File: src/rtl/channel_arbiter_pkg.sv
// Shared types and default sizing for the round-robin channel arbiter.
package channel_arbiter_pkg;

  localparam int DEF_NUM_REQ    = 4;
  localparam int DEF_DATA_WIDTH = 32;

  typedef enum logic {
    ST_IDLE = 1'b0,
    ST_SEND = 1'b1
  } arb_state_e;

endpackage

File: src/rtl/channel_arbiter_rr_pick.sv
// Combinational round-robin picker: first set request at or after ptr, wrapping modulo NUM_REQ.
module rr_pick
  import channel_arbiter_pkg::*;
#(
  parameter int NUM_REQ = DEF_NUM_REQ,
  localparam int IDX_W  = $clog2(NUM_REQ)
) (
  input  logic [NUM_REQ-1:0] req,
  input  logic [IDX_W-1:0]   ptr,
  output logic               found,
  output logic [IDX_W-1:0]   idx
);

  logic [2*NUM_REQ-1:0] dbl;
  logic [NUM_REQ-1:0]   rot;
  logic [IDX_W:0]       sum;

  always_comb begin
    dbl   = {req, req};
    rot   = dbl[ptr +: NUM_REQ];
    found = |rot;
    sum   = '0;
    // Walk downward so the lowest rotated offset wins.
    for (int k = NUM_REQ - 1; k >= 0; k--) begin
      if (rot[k]) begin
        sum = {1'b0, ptr} + (IDX_W + 1)'(k);
      end
    end
    if (sum >= (IDX_W + 1)'(NUM_REQ)) begin
      sum = sum - (IDX_W + 1)'(NUM_REQ);
    end
    idx = sum[IDX_W-1:0];
  end

endmodule

File: src/rtl/channel_arbiter.sv
// Round-robin arbiter funnelling NUM_REQ en/ack requesters onto one shared en/ack channel.
// Optional CHANNEL_ARBITER_SRC_ID_EN adds channel_out_src carrying the granted requester index.
//
// state   | meaning
// IDLE    | channel free; grant the next requester at or after rr_ptr
// SEND    | word presented on the channel, waiting for channel_out_ack
module channel_arbiter
  import channel_arbiter_pkg::*;
#(
  parameter int NUM_REQ    = DEF_NUM_REQ,
  parameter int DATA_WIDTH = DEF_DATA_WIDTH
) (
  input  logic                          clk,
  input  logic                          rst,
  input  logic [NUM_REQ*DATA_WIDTH-1:0] req_data,
  input  logic [NUM_REQ-1:0]            req_en,
  output logic [NUM_REQ-1:0]            req_ack,
  output logic [DATA_WIDTH-1:0]         channel_out_data,
  output logic                          channel_out_en,
  input  logic                          channel_out_ack
`ifdef CHANNEL_ARBITER_SRC_ID_EN
  ,
  output logic [$clog2(NUM_REQ)-1:0]    channel_out_src
`endif
);

  localparam int IDX_W = $clog2(NUM_REQ);

  arb_state_e             state_q, state_d;
  logic [IDX_W-1:0]       ptr_q, ptr_d;
  logic [IDX_W-1:0]       grant_q, grant_d;
  logic [DATA_WIDTH-1:0]  data_q, data_d;
  logic                   en_q, en_d;
  logic [NUM_REQ-1:0]     ack_q, ack_d;
  logic                   pick_found;
  logic [IDX_W-1:0]       pick_idx;

  rr_pick #(
    .NUM_REQ (NUM_REQ)
  ) u_rr_pick (
    .req   (req_en),
    .ptr   (ptr_q),
    .found (pick_found),
    .idx   (pick_idx)
  );

  always_ff @(posedge clk) begin
    if (rst) begin
      state_q <= ST_IDLE;
      ptr_q   <= '0;
      grant_q <= '0;
      data_q  <= '0;
      en_q    <= 1'b0;
      ack_q   <= '0;
    end else begin
      state_q <= state_d;
      ptr_q   <= ptr_d;
      grant_q <= grant_d;
      data_q  <= data_d;
      en_q    <= en_d;
      ack_q   <= ack_d;
    end
  end

  always_comb begin
    state_d = state_q;
    ptr_d   = ptr_q;
    grant_d = grant_q;
    data_d  = data_q;
    en_d    = en_q;
    ack_d   = '0;
    case (state_q)
      ST_IDLE: begin
        if (pick_found) begin
          grant_d = pick_idx;
          data_d  = req_data[pick_idx*DATA_WIDTH +: DATA_WIDTH];
          en_d    = 1'b1;
          ack_d   = NUM_REQ'(1) << pick_idx;
          state_d = ST_SEND;
        end
      end
      ST_SEND: begin
        // The first SEND cycle (req_ack still high) is the mandatory wait cycle.
        if (channel_out_ack && (ack_q == '0)) begin
          en_d    = 1'b0;
          ptr_d   = (grant_q == IDX_W'(NUM_REQ - 1)) ? '0 : grant_q + 1'b1;
          state_d = ST_IDLE;
        end
      end
      default: state_d = ST_IDLE;
    endcase
  end

  assign req_ack          = ack_q;
  assign channel_out_data = data_q;
  assign channel_out_en   = en_q;

`ifdef CHANNEL_ARBITER_SRC_ID_EN
  assign channel_out_src = grant_q;
`endif

endmodule

File: config.mk
export PLATFORM = asap7
export DESIGN_NAME = channel_arbiter
export DESIGN_NICKNAME = d
export VERILOG_FILES = /design/src/rtl/channel_arbiter_pkg.sv /design/src/rtl/channel_arbiter_rr_pick.sv /design/src/rtl/channel_arbiter.sv
export SDC_FILE = /design/constraint.sdc
export NUM_CORES = 1
export LEC_CHECK = 0
export BUFFER_PORTS_ARGS = -buffer_cell BUFx4_ASAP7_75t_R
export CAP_MARGIN = 20
export CELL_PAD_IN_SITES_DETAIL_PLACEMENT = 0
export CELL_PAD_IN_SITES_GLOBAL_PLACEMENT = 2
export CORE_MARGIN = 1
export CORE_UTILIZATION = 28
export CORNER = WC
export CTS_CLUSTER_DIAMETER = 5
export DETAILED_ROUTE_END_ITERATION = 6
export PLACE_DENSITY_LB_ADDON = 0.1
export SYNTH_ARGS = -nofsm -noshare
export SYNTH_HDL_FRONTEND = slang
export SYNTH_HIERARCHICAL = 1
export SYNTH_MINIMUM_KEEP_SIZE = 0
export SYNTH_SLANG_ARGS = --single-unit
export TNS_END_PERCENT = 30
File: constraint.sdc
# times in ps, capacitances in fF
create_clock -name clk -period 850 [get_ports clk]
set_clock_uncertainty 5 [all_clocks]
set_input_delay 127.5 -clock clk [delete_from_list [all_inputs] [get_ports clk]]
set_output_delay 127.5 -clock clk [all_outputs]
set_load 5 [all_outputs]
[Word-level counts from Yosys, hierarchy flattened]
Index checks and enable logic that the tools add are counted.
Cells by class
  add/sub/neg operators: 5
  order comparisons: 1
  equal/unequal tests: 3
  shift operators: 3
  mux-type cells: 12
  bitwise gates (word level): 2
  reductions and logical operators: 7
Operator list (count)
  indexed part select 128 x 8 -> 32 bit: 1
  two-way mux 3 bit: 4
  indexed part select 8 x 3 -> 4 bit: 1
  adder 2 x 2 -> 3 bit, second input constant: 2
  AND reduction 2 bit: 3
  logical NOT 4 bit: 1
  two-way mux 1 bit: 4
  two-way mux 2 bit: 2
  one-hot mux 1 bit (2 select lines): 2
  OR reduction 4 bit: 1
  left shift 1 x 2 -> 4 bit, first input constant: 1
  adder 2 x 1 -> 3 bit, second input constant: 1
  greater-or-equal comparator 3 bit, second input constant: 1
  OR reduction 3 bit: 1
  adder 2 x 1 -> 2 bit, second input constant: 1
  == test 2 bit, second input constant: 1
  inequality test 2 x 1 -> 1 bit, second input constant: 1
  inequality test 2 bit, second input constant: 1
  NOT 1 bit: 2
  subtractor 2 x 1 -> 2 bit, second input constant: 1
  logical AND 1 bit: 1
Word-level totals
  flip-flop bits (word level): 42
  bits of input ports: 135

[Depth between registers and ports, before layout]
Gate-level depths: netlist (run 1).
  depth after elaboration: 8
  mapped depth: 10
  mapped depth without buffers: 8

[Modules after synthesis]
Netlist (run 1), hierarchy kept.
By module, submodules not included
  channel_arbiter: times used 1, cells an instance 297, area each 36.917 um^2, seq. area each 12.247 um^2
  rr_pick: times used 1, cells an instance 15, area each 1.239 um^2, seq. area each 0.000 um^2

[Worst setup path before layout (run 1)]
Ideal clock, no wire load.
  path type: input to register
  from: in req_en[2]
  to: reg ack_q[1] (netlist: req_ack[1])
  arrival time: 443.5 ps
  slack: 371.6 ps
  cell stages on the path: 9
  buffers on the path: 2
  path through: AND2x2 AO21x1 AO32x1 AOI21x1 INVx2 BUFx6f BUFx3 OR3x1 NOR2x1
Between the ends
  longest elaborated chain between the ends: 8
  elaborated cells on any way between the ends: 12
  classes of those cells: 1 x add/sub; 1 x order compare; 2 x shift; 5 x mux; 1 x bitwise; 2 x reduce/logical
RTL lines
  from (decl): line channel_arbiter.sv:16  | input logic [NUM_REQ-1:0] req_en,
  indexed part select 8 x 3 -> 4 bit (*): line channel_arbiter_rr_pick.sv:20  | rot = dbl[ptr +: NUM_REQ];
  two-way mux 3 bit (3 in a row): line channel_arbiter_rr_pick.sv:25  | if (rot[k]) begin
  two-way mux 3 bit (*): line channel_arbiter_rr_pick.sv:25
  greater-or-equal comparator 3 bit / subtractor 2 x 1 -> 2 bit (equally long branches): line channel_arbiter_rr_pick.sv:29, channel_arbiter_rr_pick.sv:30
  two-way mux 2 bit (*): line channel_arbiter_rr_pick.sv:29  | if (sum >= (IDX_W + 1)'(NUM_REQ)) begin
  named net pick_idx[0]: line channel_arbiter.sv:36  | logic [IDX_W-1:0] pick_idx;
  left shift 1 x 2 -> 4 bit (*): line channel_arbiter.sv:78  | ack_d = NUM_REQ'(1) << pick_idx;
  to (signal assigned): line channel_arbiter.sv:61  | ack_q <= ack_d;
  to (decl): line channel_arbiter.sv:34  | logic [NUM_REQ-1:0] ack_q, ack_d;
The timed path passes the listed nets; every way through them passes the cells marked *.
A chain may end at the register's enable or synchronous reset.

[Final worst setup path (run 1)]
  from: reg ptr_q[1]
  to: reg data_q[1] (netlist: channel_out_data[1])
Between the ends
  longest elaborated chain between the ends: 8
  elaborated cells on any way between the ends: 14
  classes of those cells: 4 x add/sub; 1 x order compare; 2 x shift; 5 x mux; 2 x reduce/logical
RTL lines
  from (decl): line channel_arbiter.sv:30  | logic [IDX_W-1:0] ptr_q, ptr_d;
  from (signal assigned): line channel_arbiter.sv:57  | ptr_q <= ptr_d;
  indexed part select 8 x 3 -> 4 bit / adder 2 x 2 -> 3 bit (equally long branches): line channel_arbiter_rr_pick.sv:20, channel_arbiter_rr_pick.sv:26
  two-way mux 3 bit (3 in a row): line channel_arbiter_rr_pick.sv:25
  two-way mux 3 bit (*): line channel_arbiter_rr_pick.sv:25
  greater-or-equal comparator 3 bit / subtractor 2 x 1 -> 2 bit (equally long branches): line channel_arbiter_rr_pick.sv:29, channel_arbiter_rr_pick.sv:30
  two-way mux 2 bit (*): line channel_arbiter_rr_pick.sv:29
  named net pick_idx[1]: line channel_arbiter.sv:36
  indexed part select 128 x 8 -> 32 bit (*): line channel_arbiter.sv:76  | data_d = req_data[pick_idx*DATA_WIDTH +: DATA_WIDTH];
  to (signal assigned): line channel_arbiter.sv:59  | data_q <= data_d;
  to (decl): line channel_arbiter.sv:32  | logic [DATA_WIDTH-1:0] data_q, data_d;
Marked as above.

==> results.sh, run 1 <==
export IMPL_drc=0
export IMPL_clk_pin_slew_ps=37
export IMPL_finish_utilization_pct=42.38
export IMPL_timing_hold_ws_ps=65.54
export IMPL_dr_pass1_iters=3
export IMPL_crit_start="ptr_q[1]"
export IMPL_power_uw=158.0
export IMPL_max_cap_viol_count=0
export IMPL_crit_fanout=20
export IMPL_worstPathRequired_ps=924
export IMPL_hp_class="in2reg"
export IMPL_detailedPlace_worstSlack_ps=229.8
export IMPL_crit_path_end="channel_out_data[1]"
export IMPL_synth_cell_type_count=26
export IMPL_fp_dieH_um=13.67
export IMPL_start_kind="flip-flop"
export IMPL_fin_setup_tns_ps=0
export IMPL_coreArea_um2=131.7
export IMPL_r2r_slack_ps=298
export IMPL_rsz0062_at_grt="false"
export IMPL_rr_worst_depth=9
export IMPL_dp_cells=543
export IMPL_start_util_pct=28.98
export IMPL_crit_type="reg2reg"
export IMPL_h_tree_depth=2
export IMPL_p_per_area_nw_per_um2=2831
export IMPL_syn_inst=312
export IMPL_dpl_hpwl_um=831.3
export IMPL_finalCritPeriodShare_pct=64.96
export IMPL_cts_resized=0
export IMPL_routed_wl_um=1100
export IMPL_drv_slew=0
export IMPL_drive_gt1_share_pct=61.67
export IMPL_clk_latency_ps=82
export IMPL_ant_nets=0
export IMPL_dieArea_um2=187.0
export IMPL_worstReg2RegStart="ptr_q[1]"
export IMPL_arrival_ps=626
export IMPL_yosysSeqAreaShare_pct=32.10
export IMPL_wl_per_cell_um=1.996
export IMPL_postCtsSetupRepairBufs=0
export IMPL_grt_pass1_wl_um=1660
export IMPL_setup_violations_final=0
export IMPL_setup_worst_path_end_class="flip-flop"
export IMPL_grt_pass1_vias=3533
export IMPL_fp_dieW_um=13.67
export IMPL_synth_area_um2=38.16
export IMPL_cts_num_sinks=42
export IMPL_ys_ff_latch=42
export IMPL_synthFlopType="DFFHQNx1"
export IMPL_clock_fmax_mhz=1811
export IMPL_gp_congestion=0.5575
export IMPL_nets=601
export IMPL_stdcell_count=551
export IMPL_r2r_end="channel_out_data[1]"
export IMPL_area_growth_pct=46.24
export IMPL_root_buffer="BUFx4"
export IMPL_grt_max_degree=67
export IMPL_finalHoldViolations=0
export IMPL_async_flop_share_pct=0
export IMPL_slew_headroom_pct=21.28
export IMPL_vias=3405
export IMPL_diodes=0
export IMPL_ir_drop_mv=0.6451
export IMPL_hold_buffers=0
export IMPL_syn_nets=447
export IMPL_setup_ws_ps=297.9
export IMPL_cts_tree="done"
export IMPL_postLayoutCellArea_um2=55.80
export IMPL_synth_avg_cell_area_um2=0.1223
export IMPL_cts_max_path_buffers=2
export IMPL_cts_inserted_buffers=5
export IMPL_drtIter0Drc=76
export IMPL_post_dp_cell_area_um2=54.89
export IMPL_yosys_warnings=33
export IMPL_nFillCells=708
export IMPL_status="finished clean"
export IMPL_via_per_inst=6.180
export IMPL_tightest_slew_ps=251.9
export IMPL_grt_ovfl_total=0
export IMPL_grt_total_usage_pct=7.151
export IMPL_port_buffers=171
export IMPL_fp_row_count=42
export IMPL_post_route_min_period_ps=552.1
export IMPL_ios=172
export IMPL_leakagePower_nw=772.2
==> final cells by class <==
type / count / area (um2) / area share (%)
well taps: 84 / 2.449 / 4.390
clock buffers: 8 / 0.9040 / 1.620
inverters: 52 / 2.318 / 4.155
repair buffers: 173 / 17.61 / 31.57
flip-flops and latches: 42 / 12.25 / 21.95
multi-input cells: 192 / 20.27 / 36.32
==> cell usage in the layout (no fill, tap or decap), drive strengths merged <==
master	instances
AND2	66
INV	52
AND4	2
XOR2	1
AOI21	2
OR4	2
DFFHQN	42
NOR2	2
AO21	69
BUF	181
AND5	2
NAND2	3
AO32	1
OA211	3
OR5	2
OAI21	1
AO222	32
AOI211	2
OR3	2
==> how the worst min path moves through the flow <==
stage                               from              to  slack, ps  cells after the start
after global routing                 rst  channel_out_en         63                      2
after global placement    channel_out_en  channel_out_en         81                      1
after floorplan           channel_out_en  channel_out_en         77                      1
after CTS                            rst  channel_out_en         64                      2
final                                rst  channel_out_en         66                      2
after detailed placement  channel_out_en  channel_out_en         81                      1
==> sequential cells by signal, summed over array words and instances, names as in the netlist <==
| register | flops |
|---|---|
| grant_q | 2 |
| channel_out_en | 1 |
| ptr_q | 2 |
| req_ack | 4 |
| state_q | 1 |
| channel_out_data | 32 |
==> layer usage <==
metal	wire length [um]	vias to the layer above	GRT usage (%)
M7	0	-	0
M6	0	0	0
M5	135	0	4.957
M4	120	116	3.439
M3	444	240	12.74
M2	399	1649	14.44
M1	-	1400	-
==> critical path, stage by stage, from the launching register on <==
cell and delay, ps:
DFFHQNx1 79, INVx1 35, INVx1 29, AO21x1 36, OA211x2 54, AOI21x1 38
INVx1 29, AND4x1 72, BUFx2 86, AO222x2 79
==> power by group <==
group          total [mW]  switching, mW  internal, mW
combinational      0.0711         0.0308        0.0396
clock              0.0298         0.0150        0.0147
sequential         0.0571        0.00198        0.0550
==> cells by family after synthesis <==
| family | count (synthesis) | share of synthesized area (%) |
|---|---|---|
| compound gates | 110 | 33.59 |
| flops | 42 | 32.10 |
| buf+inv | 78 | 14.79 |
| simple gates | 81 | 19.11 |
| xor+xnor | 1 | 0.4203 |
==> cells in the mapped netlist, drive strengths merged, types with 2 or more instances <==
cell type	n	share of area (%)
AND2	66	15
AND4	2	0.57
AND5	2	0.61
AO21	69	16
AO222	32	15
AOI21	2	0.61
AOI211	2	0.92
BUF	26	8.8
DFFHQN	42	32
INV	52	6.0
NAND2	3	0.69
NOR2	2	0.46
OA211	3	0.92
OR3	2	0.46
OR4	2	0.57
OR5	2	0.61
(Power assumes the default switching activity.)
==> inputs of run 2 (changes only) <==
--- a/config.mk
+++ b/config.mk
@@ -5,12 +5,13 @@
 export SDC_FILE = /design/constraint.sdc
 export NUM_CORES = 1
 export LEC_CHECK = 0
+export ABC_AREA = 1
 export BUFFER_PORTS_ARGS = -buffer_cell BUFx4_ASAP7_75t_R
 export CAP_MARGIN = 20
 export CELL_PAD_IN_SITES_DETAIL_PLACEMENT = 0
 export CELL_PAD_IN_SITES_GLOBAL_PLACEMENT = 2
 export CORE_MARGIN = 1
-export CORE_UTILIZATION = 28
+export CORE_UTILIZATION = 29
 export CORNER = WC
 export CTS_CLUSTER_DIAMETER = 5
 export DETAILED_ROUTE_END_ITERATION = 6
==> constraint.sdc (replaced) <==
# times in ps, capacitances in fF
create_clock -name clk -period 520 [get_ports clk]
set_clock_uncertainty 5 [all_clocks]
set_input_delay 78 -clock clk [delete_from_list [all_inputs] [get_ports clk]]
set_output_delay 78 -clock clk [all_outputs]
set_load 5 [all_outputs]
==> results.sh, run 2 <==
export IMPL_cts_inserted_buffers=5
export IMPL_cts_tree="done"
export IMPL_crit_family="simple AND/OR/NAND/NOR gates"
export IMPL_drtIter0Drc=78
export IMPL_whs_path_depth=2
export IMPL_yosys_warnings=33
export IMPL_cts_max_path_buffers=2
export IMPL_grt_pass1_wl_um=2139
export IMPL_multiInputGateArea_um2=32.18
export IMPL_leakagePower_nw=904.9
export IMPL_slew_headroom_pct=57.97
export IMPL_wl_per_cell_um=1.999
export IMPL_wl_m4_um=157
export IMPL_ir_drop_mv=1.395
export IMPL_nFillCells=950
export IMPL_setup_worst_path_end_class="flip-flop"
export IMPL_internal_power_uw=223.2
export IMPL_rr_worst_depth=12
export IMPL_arrival_ps=563
export IMPL_timing_hold_ws_ps=13.29
export IMPL_power_switching_uw=166.7
export IMPL_area_growth_pct=38.68
export IMPL_cts_num_sinks=42
export IMPL_ios=172
export IMPL_fp_row_count=48
export IMPL_layout_common_cells="BUFx4 (176), OAI21x1 (73), AND2x2 (67)"
export IMPL_syn_inst=426
export IMPL_yosysSeqAreaShare_pct=24.19
export IMPL_start_kind="flip-flop"
export IMPL_synth_compound_area_share_pct=36.84
export IMPL_cp_buffers_inverters=4
export IMPL_layout_commonest_cell="BUFx4"
export IMPL_hold_path_end="ptr_q[1]"
export IMPL_setup_violations_final=0
export IMPL_ant_nets=0
export IMPL_wirelength_m2_um=473
export IMPL_coreArea_um2=170.8
export IMPL_gp_congestion=0.5375
export IMPL_synth_avg_cell_area_um2=0.1188
export IMPL_status="finished clean"
export IMPL_tightest_slew_ps=134.5
export IMPL_start_util_pct=29.64
export IMPL_r2r_slack_ps=17
export IMPL_grt_pass1_vias=4419
export IMPL_crit_type="reg2reg"
export IMPL_synthFlopType="DFFHQNx1"
export IMPL_dp_cells=678
export IMPL_drv_slew=0
export IMPL_switching_share_pct=42.66
export IMPL_synth_comb_area_leader="compound AO/OA/AOI/OAI gates"
export IMPL_crit_chain="INVx1 > BUFx6f > NAND2x2 > INVx2 > NOR2x1 > AND3x1 > OAI21x1 > NAND2x2 > BUFx5 > AND2x2 > AOI211x1 > OAI21x1"
export IMPL_largest_reg_flops=32
export IMPL_synthTopCellsByArea="DFFHQNx1 (24%), OAI21x1 (17%), AND2x2 (12%)"
export IMPL_synthSimpleGateAreaFrac_pct=26.41
export IMPL_crit_cells=12
export IMPL_dr_pass1_iters=2
export IMPL_nets=724
export IMPL_finalCritPeriodShare_pct=96.71
export IMPL_synth_fa_ha_area_share_pct=0
export IMPL_pwr_share_comb_pct=61.5
export IMPL_hp_class="in2reg"
export IMPL_grt_total_usage_pct=7.405
export IMPL_diodes=0
export IMPL_rsz0062_at_grt="true"
export IMPL_vias=4081
export IMPL_clock_fmax_mhz=1989
export IMPL_port_buffers=171
export IMPL_top_layer_used="M5"
export IMPL_synthXorXnorAreaFrac_pct=0.3168
export IMPL_post_route_min_period_ps=502.9
export IMPL_synth_top_area_cell="DFFHQNx1"
export IMPL_h_tree_depth=2
export IMPL_synth_top_area_share_pct=24.19
export IMPL_p_per_area_nw_per_um2=5566
export IMPL_synth_most_common_cell="OAI21x1"
export IMPL_via_per_inst=5.949
export IMPL_r2r_end="channel_out_data[30]"
export IMPL_dieArea_um2=231.4
export IMPL_power_frac_clock_pct=11.4
export IMPL_register_area_um2=12.25
export IMPL_async_flop_share_pct=0
export IMPL_clk_pin_slew_ps=41
export IMPL_synth_common_cells="OAI21x1 (73), AND2x2 (67), INVx1 (49)"
export IMPL_worstReg2RegStart="ptr_q[0]"
export IMPL_worstPathRequired_ps=580
export IMPL_synth_area_um2=50.62
export IMPL_crit_slowest_cell="DFFHQNx1"
export IMPL_synth_cell_type_count=25
export IMPL_crit_fanout=30
export IMPL_fp_dieH_um=15.21
export IMPL_grt_ovfl_total=0
export IMPL_syn_nets=561
export IMPL_root_buffer="BUFx4"
export IMPL_drc=0
export IMPL_max_cap_viol_count=0
export IMPL_grt_max_degree=38
export IMPL_cp_slowest_stage_delay_ps=81
export IMPL_fin_setup_tns_ps=0
export IMPL_min_from="rst"
export IMPL_dpl_hpwl_um=1091
export IMPL_stdcell_count=686
export IMPL_p_seq_share_pct=27.1
export IMPL_clk_latency_ps=87
export IMPL_wl_m3_um=615
export IMPL_drive_gt1_share_pct=47.46
export IMPL_ys_ff_latch=42
export IMPL_fp_dieW_um=15.21
export IMPL_finalHoldViolations=0
export IMPL_routed_wl_um=1371
## run 2: worst max path at each step
stage,startpoint,to,slack (ps)
CTS,ptr_q[0],channel_out_data[7],4
detailed placement,ptr_q[0],channel_out_data[11],8
global route,ptr_q[0],channel_out_data[15],-3
finish,ptr_q[0],channel_out_data[30],17
global placement,ptr_q[0],channel_out_data[30],15
floorplan,ptr_q[0],channel_out_data[19],34
## run 2: worst reg2reg max path: stages (launching register included)
cell and delay, ps:
DFFHQNx1 81, INVx1 23, BUFx6f 38, NAND2x2 30
INVx2 19, NOR2x1 23, AND3x1 55, OAI21x1 26
NAND2x2 29, BUFx5 65, AND2x2 47, AOI211x1 17
OAI21x1 24
## run 2: repair_timing
action                                  CTS  global route
gates resized for setup                   0             8
setup buffers                             0             0
endpoints found under the setup margin    0            28
hold buffers                              0             0
## run 2: layer usage
metal,vias up,GRT usage [%]
M6,0,0
M5,0,3.878
M1,1711,-
M4,114,4.775
M2,2014,13.79
M3,242,14.08
M7,-,0
## run 2: cell type report
class | count | area share, %
clock buffer | 5 | 0.7269
clock inverter | 3 | 0.3531
inverter | 54 | 3.593
multi-input combinational | 298 | 45.84
sequential | 42 | 17.45
tap | 96 | 3.988
timing repair buffer | 188 | 28.06
## run 2: power by group through the flow
| stage | Sequential [mW] | Combinational (mW) | Clock [mW] |
|---|---|---|---|
| final | 0.106 | 0.240 | 0.0446 |
| after floorplan | 0.109 | 0.183 | 0 |
| after CTS | 0.106 | 0.242 | 0.0466 |
| after global routing | 0.107 | 0.254 | 0.0488 |
| after detailed placement | 0.109 | 0.241 | 0 |
| after global placement | 0.109 | 0.241 | 0 |
## run 2: cell families after synthesis
kind of cell | Yosys count
buffers and inverters | 86
XOR/XNOR | 1
AND/OR/NAND/NOR | 145
flip-flops | 42
AO/OA/AOI/OAI | 152
## run 2: metrics by stage
step	total power [mW]	instance area, um2	util (%)	setup WS (ps)
6_report	0.3907	70.20	41.11	17.12
3_5_place_dp	0.3507	69.21	40.53	7.980
2_1_floorplan	0.2916	50.62	-	33.64
3_3_place_gp	0.3499	69.21	40.53	15.20
5_1_grt	0.4099	70.20	41.11	-2.956
4_1_cts	0.3945	69.97	40.98	4.192
